### config.mk
export PLATFORM = asap7
export DESIGN_NAME = serial_host_port
export DESIGN_NICKNAME = d
export VERILOG_FILES = /design/src/rtl/serial_host_pkg.sv /design/src/rtl/sync_fifo.sv /design/src/rtl/serial_host_port.sv
export SDC_FILE = /design/constraint.sdc
export NUM_CORES = 1
export LEC_CHECK = 0
export BUFFER_PORTS_ARGS = -buffer_cell BUFx2_ASAP7_75t_R
export CAP_MARGIN = 20
export CORE_UTILIZATION = 47
export CORNER = TC
export DETAILED_ROUTE_END_ITERATION = 10
export GPL_TIMING_DRIVEN = 0
export PLACE_DENSITY_LB_ADDON = 0.05
export SLEW_MARGIN = 20
export SYNTH_ARGS = -nofsm -noshare
export SYNTH_HDL_FRONTEND = slang
export SYNTH_HIERARCHICAL = 1
export SYNTH_MINIMUM_KEEP_SIZE = 0
export SYNTH_SLANG_ARGS = --single-unit
### constraint.sdc
# times in ps, capacitances in fF
create_clock -name clk -period 435 [get_ports clk]
set_input_delay 43.5 -clock clk [delete_from_list [all_inputs] [get_ports clk]]
set_output_delay 43.5 -clock clk [all_outputs]
set_load 0.5 [all_outputs]
### src/rtl/serial_host_pkg.sv
// serial_host_pkg: register map, status/control bit positions and TX FSM states
package serial_host_pkg;
  localparam logic [1:0] ADDR_DATA   = 2'd0;
  localparam logic [1:0] ADDR_STATUS = 2'd1;
  localparam logic [1:0] ADDR_CTRL   = 2'd2;
  localparam logic [1:0] ADDR_RSVD   = 2'd3;
  localparam int ST_RX_AVAIL = 0;
  localparam int ST_TX_FULL  = 1;
  localparam int ST_TX_IDLE  = 2;
  localparam int ST_RX_OVR   = 3;
  localparam int ST_TX_DROP  = 4;
  localparam int CT_RX_IE = 0;
  localparam int CT_TX_IE = 1;
  localparam logic [7:0] CTRL_MASK = 8'h03;
  typedef enum logic {TX_IDLE, TX_WAIT} tx_state_e;
endpackage

### src/rtl/sync_fifo.sv
// sync_fifo: single-clock FIFO with extra-MSB pointers; accepts push at full when popping
module sync_fifo #(
  parameter int WIDTH = 8,
  parameter int DEPTH = 16
) (
  input  logic             clk,
  input  logic             rst_n,
  input  logic             push,
  input  logic             pop,
  input  logic [WIDTH-1:0] din,
  output logic             full,
  output logic             empty,
  output logic [WIDTH-1:0] head
);
  localparam int AW = $clog2(DEPTH);
  logic [WIDTH-1:0] mem [DEPTH];
  logic [AW:0] wp, rp;
  logic do_push, do_pop;
  assign empty   = wp == rp;
  assign full    = (wp[AW] != rp[AW]) && (wp[AW-1:0] == rp[AW-1:0]);
  assign do_pop  = pop & ~empty;
  assign do_push = push & (~full | do_pop);
  assign head    = mem[rp[AW-1:0]];
  always_ff @(posedge clk) begin
    if (!rst_n) begin
      wp <= '0;
      rp <= '0;
    end else begin
      if (do_push) wp <= wp + 1'b1;
      if (do_pop) rp <= rp + 1'b1;
    end
  end
  always_ff @(posedge clk)
    if (do_push) mem[wp[AW-1:0]] <= din;
endmodule

### src/rtl/serial_host_port.sv
// serial_host_port: CPU register port bridging TX/RX FIFOs to a UART req/ack toggle handshake
module serial_host_port
  import serial_host_pkg::*;
#(
  parameter int TX_DEPTH = 16,
  parameter int RX_DEPTH = 16
) (
  input  logic       clk,
  input  logic       rst_n,
  input  logic       sel,
  input  logic       wr,
  input  logic [1:0] addr,
  input  logic [7:0] wdata,
  output logic [7:0] rdata,
  output logic       irq,
  output logic [7:0] tx_data,
  output logic       tx_req,
  input  logic       tx_ack,
  input  logic [7:0] rx_data,
  input  logic       rx_tgl
);
  tx_state_e state;
  logic [7:0] ctrl, status, rd_val, tx_head, rx_head;
  logic tx_full, tx_empty, rx_full, rx_empty;
  logic rx_tgl_d, rx_ovr, tx_drop;
  logic rd_en, wr_en, stat_rd, tx_push, tx_pop, rx_push, rx_pop, tx_idle;
  assign rd_en   = sel & ~wr;
  assign wr_en   = sel & wr;
  assign stat_rd = rd_en & (addr == ADDR_STATUS);
  assign tx_push = wr_en & (addr == ADDR_DATA) & ~tx_full;
  assign tx_pop  = (state == TX_IDLE) & ~tx_empty;
  assign rx_push = rx_tgl ^ rx_tgl_d;
  assign rx_pop  = rd_en & (addr == ADDR_DATA) & ~rx_empty;
  assign tx_idle = tx_empty & (state == TX_IDLE);
  always_comb begin
    status = '0;
    status[ST_RX_AVAIL] = ~rx_empty;
    status[ST_TX_FULL]  = tx_full;
    status[ST_TX_IDLE]  = tx_idle;
    status[ST_RX_OVR]   = rx_ovr;
    status[ST_TX_DROP]  = tx_drop;
  end
  assign rd_val = (addr == ADDR_RSVD)   ? 8'h00 :
                  (addr == ADDR_STATUS) ? status :
                  (addr == ADDR_CTRL)   ? ctrl :
                  rx_empty ? 8'h00 : rx_head;
  sync_fifo #(.WIDTH(8), .DEPTH(TX_DEPTH)) u_tx_fifo (
    .clk(clk), .rst_n(rst_n), .push(tx_push), .pop(tx_pop), .din(wdata),
    .full(tx_full), .empty(tx_empty), .head(tx_head)
  );
  sync_fifo #(.WIDTH(8), .DEPTH(RX_DEPTH)) u_rx_fifo (
    .clk(clk), .rst_n(rst_n), .push(rx_push), .pop(rx_pop), .din(rx_data),
    .full(rx_full), .empty(rx_empty), .head(rx_head)
  );
  // UART toggles are unreset, so equalise our side to them on reset
  always_ff @(posedge clk) begin
    if (!rst_n) begin
      rdata    <= '0;
      irq      <= 1'b0;
      tx_data  <= '0;
      tx_req   <= tx_ack;
      rx_tgl_d <= rx_tgl;
      state    <= TX_IDLE;
      ctrl     <= '0;
      rx_ovr   <= 1'b0;
      tx_drop  <= 1'b0;
    end else begin
      rx_tgl_d <= rx_tgl;
      if (rd_en) rdata <= rd_val;
      if (wr_en && addr == ADDR_CTRL) ctrl <= wdata & CTRL_MASK;
      rx_ovr  <= (rx_push & rx_full & ~rx_pop) | (rx_ovr & ~stat_rd);
      tx_drop <= (wr_en & (addr == ADDR_DATA) & tx_full) | (tx_drop & ~stat_rd);
      irq     <= (ctrl[CT_RX_IE] & ~rx_empty) | (ctrl[CT_TX_IE] & tx_idle);
      if (tx_pop) begin
        tx_data <= tx_head;
        tx_req  <= ~tx_req;
        state   <= TX_WAIT;
      end else if (state == TX_WAIT && tx_ack == tx_req) state <= TX_IDLE;
    end
  end
endmodule

Yosys cells after proc, flatten, opt, wreduce, memory -nomap -nowiden
Memory sizes are Yosys's and may differ from the RTL's. A register that Yosys moved wholly into a read port is not among the register bits. Cells that the tools add are included.

Bits in writable memories: 256. Memories kept: 2. Input port bits: 24. Register bits: 36. Word-level logic and storage cells: 85.

Memory list: u_rx_fifo.mem (words 16, width 8, read ports 1, clocked after memory_dff 1, wr ports 1, RTL line sync_fifo.sv:16) `logic [WIDTH-1:0] mem [DEPTH];`; u_tx_fifo.mem (words 16, width 8, read ports 1, clocked after memory_dff 1, wr ports 1, RTL line sync_fifo.sv:16).

Reductions and logical operators: 7. Equality and inequality tests: 11. Multiplexer cells: 14. Add/subtract/negate cells: 4. Bitwise operators: 35.

Operators by type and width (number): $mux W8 (4); $add A5 B1 Y5 const B (4); $and A1 B1 Y1 (20); $eq A5 B5 Y1 (2); $not A1 Y1 (9); $eq A4 B4 Y1 (2); $mux W1 (8); $mux W4 (2); $or A1 B1 Y1 (5); $eq A2 B2 Y1 const B (2); $logic_and A1 B1 Y1 (4); $eq A2 B1 Y1 const B (1); $logic_not A2 Y1 (1); $ne A1 B1 Y1 (2); $ne A2 B1 Y1 const B (1); $reduce_bool A2 Y1 (1); $eq A1 B1 Y1 (1); $logic_not A1 Y1 (1); $xor A1 B1 Y1 (1).

Depth between registers and ports, before layout
Gate-level depths: netlist (run 1).

Depth in word-level cells: 9. Mapped depth: 14. Gate-level depth less buffers: 10.

By module
The synthesis (run 1) kept the hierarchy.

By module, submodules not included: sync_fifo at u_tx_fifo (times used 1, area each 100.252 µm², sequential area each 41.407 µm², cells each 783); sync_fifo at u_rx_fifo (times used 1, area each 100.208 µm², sequential area each 41.407 µm², cells each 782); serial_host_port (times used 1, area each 16.621 µm², sequential area each 6.998 µm², cells each 134).

Worst setup path after synthesis (run 1)
OpenSTA, ideal clock, no wires.

Kind: register to register. From: register u_tx_fifo.wp[2]. To: register u_tx_fifo.wp[3]. Arrival time: 433.1 ps. Stages on the path, launching flop included: 14. Required time: 414.9 ps. Setup time: 20.1 ps. Slack: -18.3 ps. Period minus slack after synthesis: 453.3 ps. Path through: DFFHQNx1 XOR2x2 OR5x1 INVx1 INVx1 NAND2x1 BUFx2 INVx1 INVx1 BUFx2 AO21x1 BUFx6f BUFx12f AND3x2.

Cells in the longest elaborated chain, start to end: 6.

RTL lines: from (decl) (RTL line sync_fifo.sv:17) `logic [AW:0] wp, rp;`; from (signal assigned) (RTL line sync_fifo.sv:29) `if (do_push) wp <= wp + 1'b1;`; $eq A5 B5 Y1 (RTL line sync_fifo.sv:19) `assign empty = wp == rp;`; net tx_empty (RTL line serial_host_port.sv:24) `logic tx_full, tx_empty, rx_full, rx_empty;`; $not A1 Y1 (RTL line serial_host_port.sv:31) `assign tx_pop = (state == TX_IDLE) & ~tx_empty;`; $and A1 B1 Y1 (RTL line serial_host_port.sv:31); net tx_pop (RTL line serial_host_port.sv:26) `logic rd_en, wr_en, stat_rd, tx_push, tx_pop, rx_push, rx_pop, tx_idle;`; $and A1 B1 Y1 (RTL line sync_fifo.sv:21) `assign do_pop = pop & ~empty;`; $or A1 B1 Y1 (RTL line sync_fifo.sv:22) `assign do_push = push & (~full | do_pop);`; $and A1 B1 Y1 (RTL line sync_fifo.sv:22).

The timed path passes the listed nets, and every way through them passes these cells. A chain may end at the register's enable or synchronous reset.

Final worst setup path (run 1)
From: register u_tx_fifo.rp[0]. To: memory u_tx_fifo.mem[10][5].

RTL lines: from (decl) (RTL line sync_fifo.sv:17); from (signal assigned) (RTL line sync_fifo.sv:30) `if (do_pop) rp <= rp + 1'b1;`; $eq A4 B4 Y1 (RTL line sync_fifo.sv:20) `assign full = (wp[AW] != rp[AW]) && (wp[AW-1:0] == rp[AW-1:0]);`; $logic_and A1 B1 Y1 (RTL line sync_fifo.sv:20); net tx_full (RTL line serial_host_port.sv:24); $not A1 Y1 (RTL line serial_host_port.sv:30) `assign tx_push = wr_en & (addr == ADDR_DATA) & ~tx_full;`; $and A1 B1 Y1 (RTL line serial_host_port.sv:30); net tx_push (RTL line serial_host_port.sv:26); $and A1 B1 Y1 (RTL line sync_fifo.sv:22); $mux W1 (RTL line sync_fifo.sv:34) `if (do_push) mem[wp[AW-1:0]] <= din;`; $mux W1 (implied by the code) (RTL line sync_fifo.sv:34); to (decl) (RTL line sync_fifo.sv:16).

The timed path passes the listed nets, and every way through them passes these cells.

==> impl_metrics.csv, run 1 <==
group,metric,value,unit
timing,setup_slack,9.74,ps
logic_synthesis,ys_seq_area_share,41.4,%
worst_setup_path,cp_slowest_cell,"DFFHQNx1",
logic_synthesis,yosys_warnings,34,
worst_setup_path,worst-r2r-cell-count,13,
logic_synthesis,avgSynthCellArea,0.128,µm²
status,outcome,"finished clean",
worst_setup_path,worstPathRequired,509,ps
timing,max-slew-margin-rel,76.5,%
floorplanning,die_x,23.5,µm
global_route,grt_use_m4,1.22,%
place,hpwl,3690,µm
cts,clock_latency,92,ps
worst_setup_path,worstPathCellList,"XNOR2x2 -> AND5x2 -> BUFx6f -> INVx1 -> AND5x2 -> INVx2 -> BUFx3 -> OR5x1 -> AO21x1 -> BUFx3 -> BUFx6f -> NAND2x1 -> OA21x2",
cts,path_clk_slew,16,ps
worst_hold_path,min_path_cells,3,
power_and_ir_drop,max-vdd-ir-drop,5.79,mV
worst_setup_path,r2r_start,"u_tx_fifo/rp[0]",
floorplanning,start_util,47.5,%
power_and_ir_drop,power,0.00197,W
final_layout,area_growth,8.75,%
floorplanning,rows,79,
detailed_routing,drt_iter0_drc,326,
logic_synthesis,synth_area_leaders,"DFFHQNx1, NAND2x1, OA21x2",
cts,cts-root-buf,"BUFx8",
worst_hold_path,min_from,"rx_data[6]",
logic_synthesis,yosys.area.top_type_share,41.4,%
detailed_routing,viasPerCell,7.53,
worst_setup_path,critPathMaxStageDelay,66,ps
logic_synthesis,synthCells,1699,
power_and_ir_drop,pwr_density_cell,8350,nW/µm²
power_and_ir_drop,power.share.clock,34.0,%
worst_setup_path,cp.arrival,499,ps
timing,worstMarginPinSlew,75.1,ps
final_layout,insertedDiodeCount,0,
global_route,grt_pass1_vias,13400,
place,place_ws,-54.2,ps
global_route,grt_overflow_total,0,
timing,period_needed,425,ps
timing,fin_skew,10.3,ps
global_route,grt_busiest_layer,"M2",
power_and_ir_drop,sw_frac_of_total,24.1,%
place,portBuffers,39,
global_route,track_usage,10.7,%
timing,period_share,97.8,%
logic_synthesis,synth_area_leader_cell,"DFFHQNx1",
worst_setup_path,cp_max_fo,10,
worst_hold_path,worstHoldEndpoint,"u_rx_fifo/mem[8][6]",
global_route,grt_start_max_net_pins,23,
timing,timing.fmax,2350,MHz
power_and_ir_drop,p_leak,244,nW
timing,setup-violations-final,0,
worst_setup_path,path_class,"reg -> reg",
detailed_routing,drt-total-wl,5060,µm
final_layout,nets,1821,
cts,clk_path_buf_depth,3,
power_and_ir_drop,power_frac_comb,15.3,%
logic_synthesis,synthesis.area,217,µm²
floorplanning,core_area,457,µm²
detailed_routing,drt_pass1_iterations,6,
detailed_routing,ant_nets,0,
logic_synthesis,synth_cell_types,38,
logic_synthesis,synth_common_cells,"NAND2x1, DFFHQNx1, OA21x2",
detailed_routing,vias,14800,
detailed_routing,drc,0,
power_and_ir_drop,p_sw,0.000476,W
worst_hold_path,hold_path_class,"in -> reg",
flow_run,max_cap_viol_count,0,
worst_setup_path,cp-end-kind,"register",
cts,cts_made_buffers,19,
cts,cts.sinks,308,
power_and_ir_drop,intPower,0.00149,W
worst_setup_path,r2r-end,"u_tx_fifo/mem[10][5]",
global_route,grt_util_m3,23.4,%
floorplanning,die-area,552,µm²
power_and_ir_drop,seqPwrFrac,50.8,%
logic_synthesis,yosysMostFrequentCell,"NAND2x1",
logic_synthesis,async_flop_share,0,%
detailed_routing,wl_per_cell,2.58,µm
cts,tritoncts,"built",
logic_synthesis,syn_nets,1723,
global_route,m2_usage,24.9,%
worst_setup_path,rrSetupSlack,10,ps
timing,finalHoldViolations,0,
cts,htreeDepth,1,
place,place_congestion,0.646,
logic_synthesis,ys.flop_type,"DFFHQNx1",
floorplanning,num_io_pins,42,
final_layout,layout-drive-gt1-share,40.2,%
place,placed_cells_incl_taps,1896,
logic_synthesis,yosys_register_bits,308,
timing,report.final.slew_viol_count,0,
global_route,grt_pass1_wl,7540,µm
worst_setup_path,startpoint_type,"register",
floorplanning,die_height,23.5,µm
final_layout,stdcell_count,1966,
==> registers in the layout (all words and copies together) (netlist names), named ones only <==
register,count
u_rx_fifo/mem,128
u_tx_fifo/mem,128
rdata,8
tx_data,8
u_rx_fifo/rp,5
u_rx_fifo/wp,5
u_tx_fifo/rp,5
u_tx_fifo/wp,5
ctrl,2
irq,1
rx_ovr,1
rx_tgl_d,1
state,1
tx_drop,1
tx_req,1
==> logic make-up (layout without fill, tap and decap cells) <==
kind of cell | after synthesis | count (layout) | synth area share [%]
AND/OR/NAND/NOR | 545 | 545 | 23.0
XOR/XNOR | 29 | 29 | 2.20
AO/OA/AOI/OAI | 483 | 483 | 23.8
buffers and inverters | 334 | 443 | 9.64
flip-flops | 308 | 308 | 41.4
==> metal layers <==
layer / wire (µm) / vias to the layer above
M7: 0 / -
M6: 0 / 0
M5: 142 / 0
M4: 229 / 79
M3: 2610 / 545
M2: 2080 / 8302
M1: - / 5875
==> critical path: cells and delay by family (launching register included) <==
kind                      cells  cell delay [ps]
and+or+nand+nor               4              127
buffers and inverters         6              120
DFF                           1               66
AOI/OAI and AO/OA             2               50
xor gates and xnor gates      1               43
==> metrics by stage <==
stage	instance area [µm²]	hold slack, ps	utilization (%)	setup TNS, ps
final	236	5.11	51.6	0
after global routing	236	0.750	51.6	-0.0600
after CTS	236	1.84	51.5	0
after detailed placement	225	51.8	49.1	-6971
after global placement	225	51.6	49.1	-6970
after floorplan	217	32.9	-	0
==> cells in the final DEF (no fill, tap or decap), types with 5 or more instances in the layout <==
cell      netlist  layout
INVx1         189     183
BUFx16f         0      16
OR3x1          24      24
AOI21x1         6       6
BUFx6f         18      21
OR4x1          30      30
OR5x1          15      15
OA211x2       139     139
AND2x2         22      22
INVx2           2       7
NOR3x1          7       7
AO21x1         61      60
XNOR2x2        10      10
XNOR2x1         6       6
XOR2x2         11      11
DFFHQNx1      308     304
BUFx10          0       5
OA33x2         16      16
BUFx4f          0       5
NAND2x2         4       5
BUFx2          93     152
NAND2x1       352     351
AO21x2         30      31
AND3x1         74      74
OA21x2        219     219
BUFx3          29      45
==> layout make-up <==
cell class,count,area (µm²)
buffer,140,12.6
clock buffer,31,7.73
clock inverter,1,0.146
fill,2396,221
inverter,192,8.56
multi-input combinational,1057,107
sequential,308,89.9
tap,158,4.61
timing repair buffer,79,6.01
==> power groups by stage <==
stage | Clock (W) | Sequential, W | Combinational [W]
final | 0.000669 | 0.00100 | 0.000301
after global placement | 0 | 0.00103 | 0.000292
after global routing | 0.000698 | 0.00100 | 0.000314
after floorplan | 0 | 0.00102 | 0.000244
after detailed placement | 0 | 0.00103 | 0.000292
after CTS | 0.000676 | 0.00100 | 0.000300
==> worst max path at each step <==
| stage | startpoint | endpoint | slack [ps] | depth (start not counted) |
|---|---|---|---|---|
| finish | u_tx_fifo/rp[0] | u_tx_fifo/mem[10][5] | 10 | 13 |
| global route | u_tx_fifo/rp[3] | u_tx_fifo/mem[12][3] | -0.04 | 13 |
| CTS | u_tx_fifo/rp[0] | u_tx_fifo/mem[10][5] | 1 | 13 |
| detailed placement | u_tx_fifo/wp[2] | u_tx_fifo/mem[3][1] | -54 | 13 |
| global placement | u_tx_fifo/wp[3] | u_tx_fifo/mem[13][6] | -53 | 13 |
| floorplan | u_tx_fifo/wp[0] | u_tx_fifo/mem[2][5] | 2 | 13 |
==> what timing repair did <==
item	CTS	global route
cloned	1	0
endpoints found under the setup margin	218	109
hold buffers	22	0
endpoints found under the hold margin	69	0
pin swaps	1	5
resized for setup	16	3
setup buffers	13	4
Power figures use the tool's default switching activity.
==> run 2: changes to the inputs <==
Settings changed: BUFFER_PORTS_ARGS -buffer_cell BUFx2_ASAP7_75t_R to unset, CTS_CLUSTER_DIAMETER set to 20, DONT_BUFFER_PORTS set to 1.
Clock period 435 ps to 540 ps, I/O delays scaled along.
==> run 2 against run 1 <==
  * Sequential power down 19%
  * Hold slack got worse by 2.1 ps
  * Wire length increased by 4.5%
  * Non-clock buffer count down 17
  * Global-route usage rose by 0.51 points
  * Total power decreased by 20%
  * Combinational power is 20% lower
  * Core utilization down 0.44 points
  * Critical path depth is the same
  * Register-to-register slack improved by 20 ps
  * Clock-buffer cell count down 4
  * Largest cell class unchanged
  * Largest power group unchanged
==> impl_metrics.csv, run 2 (synthesis results as in run 1) <==
group,metric,value,unit
detailed_routing,drt_iter0_drc,340,
final_layout,area_growth,7.82,%
final_layout,layout_commonest_cell,"NAND2x1",
timing,fin_skew,9.11,ps
final_layout,mostFrequentLayoutCells,"NAND2x1, DFFHQNx1, OA21x2, INVx1, BUFx2",
worst_setup_path,worst-path-buf-inv,7,
timing,setup_slack,29.8,ps
worst_setup_path,crit_end,"u_tx_fifo/mem[11][5]",
worst_setup_path,cp_num_cells,13,
cts,cts_made_buffers,19,
worst_setup_path,crit_start,"u_tx_fifo/wp[2]",
power_and_ir_drop,pwr_density_cell,6780,nW/µm²
power_and_ir_drop,max-vdd-ir-drop,3.92,mV
detailed_routing,wl_m2,2040,µm
floorplanning,rows,79,
final_layout,seq_area,89.8,µm²
timing,worstMarginPinSlew,69.6,ps
worst_setup_path,cp_common_cell,"INVx1",
global_route,grt_pass1_wl,7790,µm
final_layout,insertedDiodeCount,0,
flow_run,max_cap_viol_count,0,
cts,htreeDepth,1,
timing,setup-violations-final,0,
global_route,track_usage,11.3,%
worst_setup_path,r2r-end,"u_tx_fifo/mem[11][5]",
worst_setup_path,cp.arrival,585,ps
timing,fin_tns_setup,0,ps
floorplanning,num_io_pins,42,
timing,period_needed,510,ps
timing,report.final.slew_viol_count,0,
global_route,grt_overflow_total,0,
timing,rsz0062_at_grt,"false",
cts,tritoncts,"built",
detailed_routing,wl_per_cell,2.72,µm
worst_setup_path,rrSetupSlack,30,ps
global_route,grt_pass1_vias,13400,
worst_setup_path,path_class,"reg -> reg",
timing,max-slew-margin-rel,78.3,%
place,place_ws,16.3,ps
worst_setup_path,worstPathRequired,615,ps
detailed_routing,drt_pass1_iterations,4,
final_layout,fillers,2497,
worst_setup_path,worst-r2r-cell-count,13,
worst_setup_path,cp_max_fo,10,
detailed_routing,ant_nets,0,
timing,period_share,94.5,%
detailed_routing,drt-total-wl,5290,µm
cts,cts.sinks,308,
place,hpwl,3750,µm
detailed_routing,viasPerCell,7.70,
final_layout,multi_input_area,106,µm²
power_and_ir_drop,p_leak,239,nW
floorplanning,die-area,552,µm²
detailed_routing,wl_m3,2800,µm
detailed_routing,drc,0,
place,portBuffers,0,
status,outcome,"finished clean",
worst_setup_path,critPathMaxStageDelay,73,ps
cts,path_clk_slew,16,ps
worst_setup_path,r2r_start,"u_tx_fifo/wp[2]",
place,placed_cell_area,222,µm²
final_layout,layout-drive-gt1-share,38.9,%
worst_setup_path,cp-end-kind,"register",
worst_setup_path,worstPathCellList,"XOR2x2 -> OR5x1 -> INVx1 -> INVx2 -> NAND2x1 -> BUFx2 -> INVx1 -> INVx1 -> BUFx2 -> AOI21x1 -> BUFx6f -> NAND2x2 -> AO21x2",
worst_hold_path,hold_path_class,"in -> reg",
worst_setup_path,startpoint_type,"register",
cts,clk_path_buf_depth,3,
detailed_routing,vias,15000,
worst_setup_path,critical-path-top-delay-family,"buffers and inverters",
cts,clock_latency,93,ps
floorplanning,die_height,23.5,µm
detailed_routing,route.m4.wl,301,µm
floorplanning,start_util,47.5,%
floorplanning,die_x,23.5,µm
timing,finalHoldViolations,0,
worst_setup_path,cp_slowest_cell,"DFFHQNx1",
global_route,grt_start_max_net_pins,24,
cts,cts-root-buf,"BUFx8",
final_layout,fin_area,234,µm²
floorplanning,core_area,457,µm²
timing,timing.fmax,1960,MHz
final_layout,nets,1804,
place,place_congestion,0.591,
-- run 2: cell count changes in the layout (fill, tap and decap cells not counted), moves of 3 or more --
cell | previous run | this run
BUFx3 | 45 | 29
INVx1 | 183 | 188
DFFHQNx1 | 304 | 308
DFFHQNx2 | 4 | 0
INVx2 | 7 | 3
BUFx4f | 5 | 2
BUFx6f | 21 | 18
-- run 2: final cells by class --
type | count | share of cell area [%]
Inverter | 192 | 3.62
Clock buffer | 27 | 3.18
Buffer | 142 | 5.33
Sequential cell | 308 | 38.4
Timing Repair Buffer | 60 | 1.87
Tap cell | 158 | 1.97
Clock inverter | 4 | 0.230
Multi-Input combinational cell | 1057 | 45.4
-- run 2: stage by stage --
step	cells	hold slack (ps)	total power, W	utilization, %
6_report	1948	2.99	0.00159	51.2
5_1_grt	1948	1.74	0.00162	51.2
4_1_cts	1947	0.109	0.00159	51.2
3_5_place_dp	1857	43.5	0.00105	48.5
3_3_place_gp	1857	43.5	0.00105	48.5
2_1_floorplan	1699	43.4	0.00102	-
-- run 2: what timing repair did --
item                                   CTS  global route
setup endpoints to repair                0            39
setup buffers                            0             0
hold buffers                            59             1
endpoints found under the hold margin  119             1
resized for setup                        0             1
-- run 2: how the worst min path moves through the flow --
stage               start                  end  slack (ps)  cells after the start
5_1_grt          wdata[1]              ctrl[1]           2                      2
3_3_place_gp       rx_tgl             rx_tgl_d          44                      0
6_report         wdata[5]  u_tx_fifo/mem[5][5]           3                      2
4_1_cts        rx_data[3]  u_rx_fifo/mem[5][3]         0.1                      2
2_1_floorplan      rx_tgl             rx_tgl_d          43                      0
3_5_place_dp       rx_tgl             rx_tgl_d          44                      0
-- run 2: per-layer routing --
metal	up-vias	GRT usage, %	part of all wire (%)
M1	5839	-	-
M2	8482	25.1	39
M4	68	1.76	5.7
M6	0	0	0
M7	-	0	0
M3	606	25.2	53
M5	0	2.16	2.7
-- run 2: report_power, final --
part / internal, W / switching (W) / total [W]
logic: 0.000140 / 0.000101 / 0.000241
registers: 0.000766 / 0.0000399 / 0.000806
clock network: 0.000294 / 0.000245 / 0.000539
==> run 3: changes to the inputs <==
Settings changed: CORE_UTILIZATION 47 to 52.
==> run 3 against run 2 <==
  * Critical path depth unchanged
  * Global-route usage is 0.84 points higher
  * Final cell count grew 1.9%
  * Critical path type unchanged
  * Via count up 1.8%
  * Largest cell class unchanged
==> impl_metrics.csv, run 3 (synthesis results as in run 1) <==
group,metric,value,unit
timing,report.final.slew_viol_count,0,
global_route,track_usage,12.1,%
final_layout,seq_area,89.8,µm²
final_layout,area_growth,8.53,%
floorplanning,die_height,22.4,µm
detailed_routing,top_layer,"M5",
detailed_routing,wl_per_cell,2.58,µm
worst_setup_path,critPathMaxStageDelay,75,ps
worst_setup_path,rrSetupSlack,25,ps
detailed_routing,wl_m2,1960,µm
worst_hold_path,worstHoldEndpoint,"u_rx_fifo/mem[6][6]",
worst_setup_path,path_class,"reg -> reg",
final_layout,insertedDiodeCount,0,
worst_setup_path,worstPathCellList,"XOR2x2 -> OR5x1 -> INVx1 -> INVx2 -> NAND2x1 -> BUFx2 -> INVx1 -> INVx1 -> AO21x1 -> BUFx2 -> BUFx2 -> OA21x2 -> BUFx2",
floorplanning,num_io_pins,42,
place,portBuffers,0,
detailed_routing,route.m4.wl,363,µm
worst_setup_path,cp.arrival,599,ps
power_and_ir_drop,p_leak,239,nW
final_layout,layout_commonest_cell,"NAND2x1",
timing,finalHoldViolations,0,
final_layout,stdcell_count,1985,
final_layout,mostFrequentLayoutCells,"NAND2x1, DFFHQNx1, OA21x2, INVx1, BUFx2",
worst_setup_path,cp_common_cell,"BUFx2",
detailed_routing,drt-total-wl,5130,µm
cts,cts_made_buffers,39,
final_layout,fillers,2242,
final_layout,fin_area,236,µm²
floorplanning,rows,75,
cts,clk_path_buf_depth,3,
worst_setup_path,worst-r2r-cell-count,13,
worst_hold_path,min_path_cells,3,
timing,worstMarginPinSlew,77.3,ps
status,outcome,"finished clean",
timing,fin_skew,7.53,ps
place,placed_cell_area,221,µm²
global_route,grt_start_max_net_pins,12,
timing,rsz0062_at_grt,"false",
cts,tritoncts,"built",
timing,period_needed,515,ps
place,placed_cells_incl_taps,1849,
cts,cts-root-buf,"BUFx4",
detailed_routing,drc,0,
worst_setup_path,cp_slowest_cell,"DFFHQNx1",
worst_setup_path,startpoint_type,"register",
cts,path_clk_slew,15,ps
timing,timing.fmax,1940,MHz
detailed_routing,drt_pass1_iterations,5,
power_and_ir_drop,pwr_density_cell,6750,nW/µm²
timing,period_share,95.4,%
place,hpwl,3590,µm
detailed_routing,drt_iter0_drc,313,
cts,cts.sinks,308,
floorplanning,die_x,22.4,µm
detailed_routing,viasPerCell,7.69,
worst_hold_path,hold_path_class,"in -> reg",
floorplanning,core_area,412,µm²
cts,clock_latency,101,ps
detailed_routing,wl_m3,2620,µm
final_layout,layout-drive-gt1-share,40.4,%
floorplanning,start_util,52.7,%
place,place_congestion,0.610,
global_route,grt_pass1_vias,13500,
worst_setup_path,r2r-end,"u_tx_fifo/mem[5][3]",
power_and_ir_drop,power,0.00159,W
worst_setup_path,r2r_start,"u_tx_fifo/wp[3]",
final_layout,multi_input_area,106,µm²
worst_setup_path,cp-end-kind,"register",
cts,htreeDepth,2,
cts,post-cts-setup-buffers,0,
final_layout,nets,1835,
floorplanning,die-area,503,µm²
worst_hold_path,min_from,"rx_data[6]",
timing,setup-violations-final,0,
worst_setup_path,cp_max_fo,10,
global_route,grt_pass1_wl,7580,µm
global_route,grt_overflow_total,0,
power_and_ir_drop,max-vdd-ir-drop,2.38,mV
timing,max-slew-margin-rel,75.8,%
timing,fin_tns_setup,0,ps
detailed_routing,vias,15300,
worst_setup_path,worstPathRequired,624,ps
detailed_routing,ant_nets,0,
flow_run,max_cap_viol_count,0,
-- run 3: cell count changes in the layout (fill, tap and decap cells not counted), sizes merged --
cell,delta
BUF,+49
INV,-3
CKINVDC,-1
-- run 3: worst max path at each step --
stage / end / start / slack, ps / depth (start not counted)
2_1_floorplan: u_tx_fifo/wp[3] / u_tx_fifo/wp[2] / 87 / 13
3_3_place_gp: u_tx_fifo/mem[3][0] / u_tx_fifo/wp[2] / 22 / 13
3_5_place_dp: u_tx_fifo/mem[13][6] / u_tx_fifo/wp[2] / 16 / 13
4_1_cts: u_tx_fifo/mem[5][2] / u_tx_fifo/wp[3] / 13 / 13
5_1_grt: u_tx_fifo/mem[3][0] / u_tx_fifo/wp[3] / 4 / 13
6_report: u_tx_fifo/mem[5][3] / u_tx_fifo/wp[3] / 25 / 13
-- run 3: timing repair --
item	CTS	global route
setup endpoints to repair	0	73
gates resized for setup	0	1
hold endpoints to repair	210	28
hold buffers	62	9
-- run 3: through the flow --
stage | util [%] | hold WS (ps) | worst slack [ps]
finish | 57.1 | 7.81 | 24.8
global route | 57.1 | 0.0268 | 4.16
CTS | 57.0 | 0.856 | 12.8
detailed placement | 53.7 | 43.5 | 16.2
global placement | 53.7 | 43.6 | 21.6
floorplan | - | 43.4 | 86.7
-- run 3: final cells by class --
type | instances | area share [%]
Inverter | 192 | 3.60
Timing Repair Buffer | 71 | 2.20
Clock buffer | 65 | 3.80
Multi-Input combinational cell | 1057 | 45.1
Tap cell | 150 | 1.86
Sequential cell | 308 | 38.1
Buffer | 142 | 5.29
-- run 3: worst max-delay path, delay by kind of cell, from the launching register on --
kind | cells | cell delay (ps)
flops | 1 | 75
simple gates | 2 | 81
compound gates | 2 | 58
xor+xnor | 1 | 36
buf+inv | 8 | 242
-- run 3: where the power goes --
part           internal (W)  total, W  switching [W]
combinational      0.000140  0.000243       0.000102
sequential         0.000768  0.000808      0.0000402
clock              0.000299  0.000541       0.000241
total               0.00121   0.00159       0.000384
-- run 3: per-layer routing --
metal	vias up	track usage, %
M7	-	0
M6	0	0
M5	0	3.43
M4	109	2.54
M3	761	25.9
M2	8483	26.8
M1	5915	-
